--- config.mk ---
export PLATFORM = asap7
export DESIGN_NAME = conv_sequencer
export DESIGN_NICKNAME = d
export VERILOG_FILES = /design/src/rtl/conv_sequencer_pkg.sv /design/src/rtl/conv_sequencer_watchdog.sv /design/src/rtl/conv_sequencer.sv
export SDC_FILE = /design/constraint.sdc
export NUM_CORES = 1
export LEC_CHECK = 0
export ABC_AREA = 1
export BUFFER_PORTS_ARGS = -buffer_cell BUFx2_ASAP7_75t_R
export CORE_MARGIN = 1.5
export CORE_UTILIZATION = 55
export CORNER = WC
export DETAILED_ROUTE_END_ITERATION = 8
export HOLD_SLACK_MARGIN = 15.0
export PLACE_DENSITY = 0.77
export SYNTH_ARGS = -nofsm -noshare
export SYNTH_HDL_FRONTEND = slang
export SYNTH_SLANG_ARGS = --single-unit
--- constraint.sdc ---
# times in ps, capacitances in fF
create_clock -name clk -period 570 [get_ports clk]
set_clock_uncertainty 5 [all_clocks]
set_input_delay 0 -clock clk [delete_from_list [all_inputs] [get_ports clk]]
set_output_delay 0 -clock clk [all_outputs]
set_load 5 [all_outputs]
--- src/rtl/conv_sequencer_pkg.sv ---
// Shared definitions for the convolution layer sequencer: layer/mode types,
// sequencer state encoding and the per-batch operating-mode rule.
package conv_sequencer_pkg;

    localparam int unsigned BATCH_W = 6;

    typedef enum logic [2:0] {
        NULL   = 3'd0,
        LAYER1 = 3'd1,
        LAYER2 = 3'd2,
        LAYER3 = 3'd3,
        LAYER4 = 3'd4,
        LAYER5 = 3'd5
    } LAYER_TYPE;

    typedef enum logic [1:0] {
        MODE1 = 2'd0,
        MODE2 = 2'd1,
        MODE3 = 2'd2,
        MODE4 = 2'd3
    } OP_MODE;

    typedef enum logic [2:0] {
        IDLE      = 3'd0,
        START     = 3'd1,
        WAIT_DATA = 3'd2,
        CONV      = 3'd3,
        RUN       = 3'd4,
        DONE      = 3'd5,
        ERROR     = 3'd6
    } CONV_SEQ_STATE;

    // Padded layers: first batch MODE3, the rest MODE4.
    // Unpadded layers: MODE1 except the last batch (MODE2); a single batch is MODE2.
    function automatic OP_MODE select_mode(
        input logic               pad_en,
        input logic [BATCH_W-1:0] idx,
        input logic [BATCH_W-1:0] last
    );
        if (pad_en) begin
            return (idx == '0) ? MODE3 : MODE4;
        end
        return (idx == last) ? MODE2 : MODE1;
    endfunction

endpackage

--- src/rtl/conv_sequencer_watchdog.sv ---
// Loadable down-counter guarding the RUN phase; expire is asserted during the
// last permitted enabled cycle after a load.
module seq_watchdog #(
    parameter int unsigned TIMEOUT_CYCLES = 65535
) (
    input  logic clk,
    input  logic rst_n,
    input  logic clear,
    input  logic load,
    input  logic enable,
    output logic expire
);

    localparam int unsigned CW = (TIMEOUT_CYCLES > 1) ? $clog2(TIMEOUT_CYCLES) : 1;
    localparam logic [CW-1:0] LOAD_VAL = CW'(TIMEOUT_CYCLES - 1);
    localparam logic [CW-1:0] ONE      = CW'(1);

    logic [CW-1:0] count;

    always_ff @(posedge clk or negedge rst_n) begin
        if (!rst_n) begin
            count <= '0;
        end else if (clear) begin
            count <= '0;
        end else if (load) begin
            count <= LOAD_VAL;
        end else if (enable && (count != '0)) begin
            count <= count - ONE;
        end
    end

    assign expire = enable && (count == '0);

endmodule

--- src/rtl/conv_sequencer.sv ---
// Layer-level controller: issues the NOC layer start, then walks the ifmap
// batches through WAIT_DATA/CONV/RUN with a watchdog on the RUN phase.
module conv_sequencer
    import conv_sequencer_pkg::*;
#(
    parameter int unsigned TIMEOUT_CYCLES = 65535,
    parameter int unsigned MAX_BATCHES    = 63
) (
    input  logic               clk,
    input  logic               rst_n,
    input  logic               layer_start,
    input  LAYER_TYPE          layer_type_in,
    input  logic [BATCH_W-1:0] num_batches_in,
    input  logic               pad_en_in,
    input  logic               abort,
    input  logic               ifmap_valid_in,
    input  logic               free_ifmap_buffer,
    output logic               noc_start,
    output LAYER_TYPE          noc_layer_type,
    output logic               noc_start_conv,
    output OP_MODE             noc_mode,
    output logic               ifmap_pop,
    output logic [BATCH_W-1:0] batch_idx,
    output logic               busy,
    output logic               layer_done,
    output logic               timeout_err,
    output logic [31:0]        conv_cycles
);

    localparam logic [BATCH_W-1:0] NUM_MAX = BATCH_W'(MAX_BATCHES);
    localparam logic [BATCH_W-1:0] ONE     = BATCH_W'(1);

    CONV_SEQ_STATE      state;
    CONV_SEQ_STATE      state_next;
    logic               accept;
    logic               freed;
    logic               wd_expire;
    logic               pad_q;
    logic [BATCH_W-1:0] last_q;
    logic [BATCH_W-1:0] last_in;

    always_comb begin
        if (num_batches_in == '0) begin
            last_in = '0;
        end else if (num_batches_in > NUM_MAX) begin
            last_in = NUM_MAX - ONE;
        end else begin
            last_in = num_batches_in - ONE;
        end
    end

    always_comb begin
        state_next = state;
        accept     = 1'b0;
        case (state)
            IDLE, DONE, ERROR: begin
                if (layer_start) begin
                    state_next = START;
                    accept     = 1'b1;
                end
            end
            START: state_next = WAIT_DATA;
            // During the pop cycle the buffer still flags the batch just released.
            WAIT_DATA: begin
                if (ifmap_valid_in && !ifmap_pop) begin
                    state_next = CONV;
                end
            end
            CONV: state_next = RUN;
            RUN: begin
                if (free_ifmap_buffer) begin
                    state_next = (batch_idx == last_q) ? DONE : WAIT_DATA;
                end else if (wd_expire) begin
                    state_next = ERROR;
                end
            end
            default: state_next = IDLE;
        endcase
        if (abort) begin
            state_next = IDLE;
            accept     = 1'b0;
        end
    end

    assign freed = (state == RUN) && free_ifmap_buffer && !abort;

    always_ff @(posedge clk or negedge rst_n) begin
        if (!rst_n) begin
            state          <= IDLE;
            noc_start      <= 1'b0;
            noc_start_conv <= 1'b0;
            ifmap_pop      <= 1'b0;
            layer_done     <= 1'b0;
            busy           <= 1'b0;
            timeout_err    <= 1'b0;
            batch_idx      <= '0;
            conv_cycles    <= '0;
            noc_layer_type <= NULL;
            noc_mode       <= MODE1;
            pad_q          <= 1'b0;
            last_q         <= '0;
        end else begin
            state          <= state_next;
            noc_start      <= (state_next == START);
            noc_start_conv <= (state_next == CONV);
            ifmap_pop      <= freed;
            layer_done     <= freed && (batch_idx == last_q);
            busy           <= !(state_next inside {IDLE, DONE, ERROR});
            if (state_next == CONV) begin
                noc_mode <= select_mode(pad_q, batch_idx, last_q);
            end
            if (accept) begin
                noc_layer_type <= layer_type_in;
                pad_q          <= pad_en_in;
                last_q         <= last_in;
                batch_idx      <= '0;
                conv_cycles    <= '0;
                timeout_err    <= 1'b0;
            end else begin
                if (abort) begin
                    batch_idx <= '0;
                end else if (freed && (batch_idx != last_q)) begin
                    batch_idx <= batch_idx + ONE;
                end
                if ((state inside {WAIT_DATA, CONV, RUN}) && (conv_cycles != '1)) begin
                    conv_cycles <= conv_cycles + 32'd1;
                end
                if ((state == RUN) && (state_next == ERROR)) begin
                    timeout_err <= 1'b1;
                end
            end
        end
    end

    seq_watchdog #(
        .TIMEOUT_CYCLES(TIMEOUT_CYCLES)
    ) u_watchdog (
        .clk    (clk),
        .rst_n  (rst_n),
        .clear  (abort),
        .load   (state == CONV),
        .enable (state == RUN),
        .expire (wd_expire)
    );

endmodule
==> impl_metrics.csv, run 1 <==
group,metric,value,unit
cts,cts_root_buf,"BUFx4",
pwr,p_leak,975,nW
placed_design,placedInstanceArea,80.4,sq um
pwr,power.ir.vdd_worst,3.28,mV
logic_synthesis,synth_warnings,1,
logic_synthesis,synth_largest_type_area_fraction,40.6,%
logic_synthesis,synthFlopType,"DFFASRHQNx1",
sta,finalHoldViolations,0,
layout,layout-drive-gt1-share,31.6,%
floorplanning,io_pins,65,
pwr,cell_int_power,299,uW
routing,dr_total_vias,5086,
floorplanning,placementRows,41,
pwr,p_per_area,6460,mW/mm^2
cts,tritoncts_clock_tree,"done",
logic_synthesis,async_flop_share,100,%
setup_path,worst-endpoint-arrival,602,ps
global_routing,grt_remaining_overflow,0,
pwr,seq_power_share,26.3,%
setup_path,worstSetupEndpointType,"flip-flop",
pwr,power.net_switching,259,uW
sta,final.period_utilization,95.7,%
sta,setup_slack,24.8,ps
global_routing,first_global_vias,4901,
cts,cts_htree_levels,3,
sta,max_clock_freq,1830,MHz
pwr,switching_share,46.3,%
sta,setup_total_negative_slack,0,ps
layout,num_antenna_cells,0,
sta,worst-slew-pin-transition,137,ps
routing,remaining_drc_errors,0,
layout,fill_cells,642,
placed_design,dp_hpwl,981,um
logic_synthesis,postSynthRegisterBits,75,
job,maxCapViolCount,0,
routing,detailedRoute.firstIterationViolations,133,
floorplanning,floorplan.initialDensity,56.3,%
routing,postRouteWirelength,1350,um
sta,finalMaxSlewViolations,0,
sta,max-slew-margin-rel,57.2,%
layout,area_delta_synth_final,23.3,%
min_path,type_of_the_worst_min_delay_path,"primary input to flip-flop",
setup_path,critPathKind,"flip-flop to flip-flop",
cts,cts_bufs_inserted,9,
global_routing,largest_net_degree_at_the_start_of_global_routing,54,
routing,detail_route.wl_per_cell,1.68,um
cts,clk-insertion-delay-late,92,ps
logic_synthesis,synth.cell_area,70.0,sq um
floorplanning,fp.coreArea,124,sq um
placed_design,pre_cts_slack,30.5,ps
logic_synthesis,yosys.area.top_type,"DFFASRHQNx1",
logic_synthesis,synth.lib_cells_used.distinct,33,
routing,detailroute.wirelength.m4,120,um
routing,wirelength_m2,481,um
routing,drt-pass1-iter-count,2,
setup_path,worstPathMaxFanout,19,
logic_synthesis,commonest_cells_in_the_synthesized_netlist,"81 x INVx1, 75 x DFFASRHQNx1, 57 x NAND2x1",
global_routing,grt_util_all_layers,8.28,%
floorplanning,die-area,204,sq um
sta,min_period,545,ps
floorplanning,dieHeight,14.3,um
cts,cts.clk_slew.worst_paths,33,ps
sta,unrepaired_setup_endpoints_after_global_routing,"no",
floorplanning,die_w,14.3,um
sta,setup-violations-final,0,
cts,cts.path.max_buffers,2,
logic_synthesis,yosysSeqAreaShare,40.6,%
layout,nNetsFinal,734,
logic_synthesis,yosys.cell_count.top_type,"INVx1",
routing,detail_route.vias_per_cell,6.33,
logic_synthesis,post_synth.cell_area_avg,0.137,sq um
pwr,pwr-share-comb,57.9,%
placed_design,number_of_placed_cells_counting_well_taps,735,
logic_synthesis,yosys-top-cells-area,"DFFASRHQNx1 41%, OAI21x1 7.8%, NAND2x1 7.1%",
layout,stdcell_area,86.3,sq um
global_routing,grt_first_pass_wirelength,2270,um
setup_path,critical_path_required,627,ps
cts,tritoncts_num_sinks,75,
layout,finalCoreUtilization,69.4,%
layout,final_cells,804,
placed_design,number_of_port_buffers,64,
placed_design,gpl.final_weighted_congestion,0.529,
pwr,clockPowerShare,15.8,%
routing,dr_wl_m3,705,um
routing,antenna_left,0,
status,run_status,"complete, no violations",
logic_synthesis,syn-instance-count,511,
setup_path,start_kind,"flip-flop",
==> power by group through the flow <==
stage	logic (mW)	registers, mW	clock network [mW]
2_1_floorplan	0.270	0.148	0
4_1_cts	0.322	0.147	0.0892
6_report	0.323	0.147	0.0882
3_5_place_dp	0.309	0.149	0
3_3_place_gp	0.303	0.148	0
5_1_grt	0.338	0.149	0.0936
==> repair_timing <==
| action | CTS | global route |
|---|---|---|
| hold buffers | 53 | 0 |
| hold endpoints to repair | 87 | 0 |
| setup endpoints to repair | 0 | 1 |
| setup buffers | 0 | 1 |
==> worst max-delay path: stages (launching register included) <==
cell and delay, ps:
DFFASRHQNx1 127, XOR2x2 67, AND2x2 32, AO21x1 32
NAND2x1 29, NOR2x1 26, BUFx3 63, AND3x1 53
BUFx2 27, AO21x1 23, BUFx2 28
==> state kept, by name (all words and copies together), names as in the netlist <==
signal and cells:
noc_start_conv 1, u_watchdog.count 16, timeout_err 1, batch_idx 6
layer_done 1, ifmap_pop 1, conv_cycles 32, noc_layer_type 3
last_q 6, state 3, noc_mode 2, pad_q 1
busy 1, noc_start 1
==> final cells by class <==
class / instances / area [sq um] / area share, %
inverters: 86 / 3.83 / 4.44
flip-flops and latches: 75 / 28.4 / 32.9
clock buffers: 15 / 1.92 / 2.23
multi-input cells: 337 / 36.4 / 42.2
well taps: 82 / 2.39 / 2.77
tie cells: 75 / 3.28 / 3.80
repair buffers: 134 / 10.1 / 11.7
==> worst paths after layout <==
kind,startpoint,to,slack (ps),depth (start not counted)
worst max-delay path,state[0],last_q[5],25,10
worst min-delay path,layer_start,batch_idx[2],20,6
worst max register to register,state[0],last_q[5],25,10
worst min register to register,conv_cycles[22],conv_cycles[22],77,1
max in group asynchronous,rst_n,u_watchdog.count[6],475,6
min in group asynchronous,rst_n,conv_cycles[9],25,6
==> layer usage <==
metal / up-vias / part of all wire (%) / global-route usage [%]
M1: 1969 / - / -
M2: 2803 / 36 / 17.8
M3: 265 / 52 / 17.3
M4: 49 / 8.9 / 2.36
M5: 0 / 3.0 / 2.81
M6: 0 / 0 / 0
M7: - / 0 / 0
==> cell usage in the layout, fill, tap and decap left out, types with 5 or more instances in the layout <==
cell type    count
INVx2            5
AOI21x1         16
NAND2x1         57
NAND2x2         12
OR3x1           10
NOR2x1          48
AO21x1          28
TIEHIx1         75
AND2x2          19
NAND3x1          5
BUFx2          129
OA21x2           8
OAI21x1         47
DFFASRHQNx1     75
BUFx4            9
INVx1           81
AND3x1          26
XOR2x2          26
OAI22x1         10
==> stage by stage <==
| step | hold slack (ps) | total power, mW |
|---|---|---|
| final | 20.2 | 0.558 |
| after global routing | 17.1 | 0.580 |
| after CTS | 15.0 | 0.558 |
| after detailed placement | 31.9 | 0.458 |
| after global placement | 31.6 | 0.451 |
| after floorplan | -33.2 | 0.418 |
==> kinds of logic after synthesis <==
| kind of cell | Yosys count | synth area share [%] |
|---|---|---|
| simple gates | 195 | 27.4 |
| buf+inv | 98 | 7.29 |
| compound gates | 113 | 18.0 |
| xor+xnor | 29 | 6.64 |
| other cells | 1 | 0.0625 |
| flops | 75 | 40.6 |
No activity file was read; power rests on OpenSTA's default activity.
==> run 2: changes to the inputs <==
--- a/config.mk
+++ b/config.mk
@@ -12,2 +12,3 @@
 export CORNER = WC
+export CTS_CLUSTER_SIZE = 24
 export DETAILED_ROUTE_END_ITERATION = 8
@@ -15,2 +16,3 @@
 export PLACE_DENSITY = 0.77
+export SETUP_SLACK_MARGIN = 2.0
 export SYNTH_ARGS = -nofsm -noshare
==> constraint.sdc (replaced) <==
# times in ps, capacitances in fF
create_clock -name clk -period 570 [get_ports clk]
set_clock_uncertainty 5 [all_clocks]
set_input_delay 114 -clock clk [delete_from_list [all_inputs] [get_ports clk]]
set_output_delay 114 -clock clk [all_outputs]
set_load 5 [all_outputs]
==> run 2 against run 1 <==
  * Non-clock buffer count decreased by 53
  * Critical path type unchanged
  * Sequential cell count unchanged
  * Register-to-register slack improved by 7 ps
  * Hold slack better by 8.9 ps
  * Critical path depth is 1 higher
  * Combinational power down 4%
==> impl_metrics.csv, run 2 (synthesis gave the netlist of run 1 again) <==
group,metric,value,unit
cts,cts_bufs_inserted,9,
sta,worst-slew-pin-transition,160,ps
setup_path,critical_path.reg2reg.endpoint,"conv_cycles[29]",
setup_path,cp_num_cells,11,
setup_path,path_delay_family,"simple AND/OR/NAND/NOR gates",
cts,tritoncts_num_sinks,75,
routing,detailedRoute.firstIterationViolations,77,
layout,most_flops_register,"conv_cycles",
layout,leading_cell_types_in_the_layout_fill_and_taps_excluded,"81 x INVx1, 78 x BUFx2, 75 x DFFASRHQNx1, 75 x TIEHIx1, 57 x NAND2x1",
global_routing,grt_util_all_layers,7.84,%
cts,clk-insertion-delay-late,95,ps
setup_path,timing.critical_path.slowest_stage_cell,"DFFASRHQNx1",
setup_path,crit_buf_inv,1,
layout,largest_register_ff_count,32,
status,run_status,"complete, no violations",
floorplanning,die_w,14.3,um
layout,nNetsFinal,681,
setup_path,critical_path_required,629,ps
sta,max_clock_freq,1860,MHz
routing,antenna_left,0,
setup_path,critical_path.cell_chain,"NOR2x2 -> NAND2x2 -> NOR2x2 -> NAND3x2 -> NOR3x2 -> NAND2x2 -> NOR2x1 -> AOI21x1 -> BUFx2 -> OAI21x1 -> NAND2x1",
sta,finalHoldViolations,0,
global_routing,grt_remaining_overflow,0,
setup_path,ff2ff_setup_slack,31,ps
sta,setup_total_negative_slack,0,ps
pwr,p_leak,914,nW
sta,min_period,539,ps
global_routing,grt_first_pass_wirelength,2140,um
floorplanning,placementRows,41,
floorplanning,fp.coreArea,124,sq um
global_routing,first_global_vias,4609,
setup_path,r2r_cells,11,
setup_path,worstSetupEndpointType,"flip-flop",
sta,unrepaired_setup_endpoints_after_global_routing,"no",
cts,cts_htree_levels,3,
placed_design,number_of_port_buffers,64,
setup_path,start_kind,"flip-flop",
min_path,type_of_the_worst_min_delay_path,"primary input to async pin",
routing,postRouteWirelength,1280,um
layout,layout-drive-gt1-share,26.3,%
floorplanning,dieHeight,14.3,um
sta,finalMaxSlewViolations,0,
routing,drt-pass1-iter-count,2,
cts,cts_root_buf,"BUFx4",
sta,final.period_utilization,94.5,%
layout,largestRegisters,"conv_cycles: 32 flops, u_watchdog.count: 16 flops",
layout,area_delta_synth_final,17.5,%
setup_path,reg2reg_from,"conv_cycles[1]",
cts,cts.path.max_buffers,2,
routing,dr_total_vias,4858,
setup_path,worst-endpoint-arrival,598,ps
routing,detail_route.vias_per_cell,6.46,
layout,num_antenna_cells,0,
placed_design,dp_hpwl,984,um
global_routing,largest_net_degree_at_the_start_of_global_routing,44,
floorplanning,die-area,204,sq um
setup_path,worstPathMaxFanout,11,
floorplanning,floorplan.initialDensity,56.3,%
cts,cts_resized,0,
job,maxCapViolCount,0,
setup_path,timing.critical_path.slowest_cell_delay,113,ps
layout,final_common_cell,"INVx1",
cts,tritoncts_clock_tree,"done",
routing,remaining_drc_errors,0,
sta,setup-violations-final,0,
sta,hold_slack,29.1,ps
floorplanning,io_pins,65,
routing,detail_route.wl_per_cell,1.70,um
cts,cts.clk_slew.worst_paths,37,ps
pwr,p_per_area,6550,mW/mm^2
sta,max-slew-margin-rel,50.0,%
placed_design,gpl.final_weighted_congestion,0.544,
pwr,power.ir.vdd_worst,3.14,mV
setup_path,critPathKind,"flip-flop to flip-flop",
[run 2: cell count changes in the layout (fill, tap and decap cells not counted), sizes merged]
cell and delta:
BUF -55, INV +3
[run 2: metal layers]
metal | track usage, % | wire [um]
M4 | 2.38 | 112
M3 | 16.2 | 672
M5 | 2.62 | 37
M2 | 17.0 | 456
M7 | 0 | 0
M6 | 0 | 0
[run 2: final cells by class]
type,instances,area (sq um)
Fill cell,652,42.1
Multi-Input combinational cell,337,36.4
Sequential cell,75,28.4
Timing Repair Buffer,81,6.08
Inverter,86,3.83
Tie cell,75,3.28
Tap cell,82,2.39
Clock buffer,13,1.57
Clock inverter,3,0.219
[run 2: power by group]
| group | internal (mW) | switching [mW] |
|---|---|---|
| logic | 0.118 | 0.191 |
| clock network | 0.0413 | 0.0417 |
| registers | 0.122 | 0.0244 |
| total | 0.281 | 0.257 |
[run 2: through the flow]
stage	cells	util, %	instance area [sq um]	power, mW	worst slack, ps
2_1_floorplan	585	-	73.2	0.418	41.0
3_3_place_gp	735	64.6	80.4	0.452	35.7
3_5_place_dp	735	64.6	80.4	0.457	22.0
4_1_cts	751	66.1	82.2	0.540	16.5
5_1_grt	752	66.1	82.2	0.561	3.98
6_report	752	66.1	82.2	0.539	31.4
[run 2: how the worst max path moves through the flow]
stage / from / end / slack [ps]
floorplan: conv_cycles[0] / conv_cycles[0] / 41
global placement: conv_cycles[1] / conv_cycles[31] / 36
detailed placement: conv_cycles[1] / conv_cycles[31] / 22
CTS: conv_cycles[1] / conv_cycles[31] / 17
global route: conv_cycles[6] / conv_cycles[29] / 4
finish: conv_cycles[1] / conv_cycles[29] / 31
[run 2: what timing repair did]
item	CTS	global route
setup endpoints to repair	0	5
setup buffers	0	1
hold buffers	0	0
[run 2: worst reg2reg max path: cells and delay by family (launching register included)]
| kind | cells | stage delay (ps) |
|---|---|---|
| and+or+nand+nor | 8 | 252 |
| AOI/OAI and AO/OA | 2 | 65 |
| buffers and inverters | 1 | 73 |
| DFF | 1 | 113 |
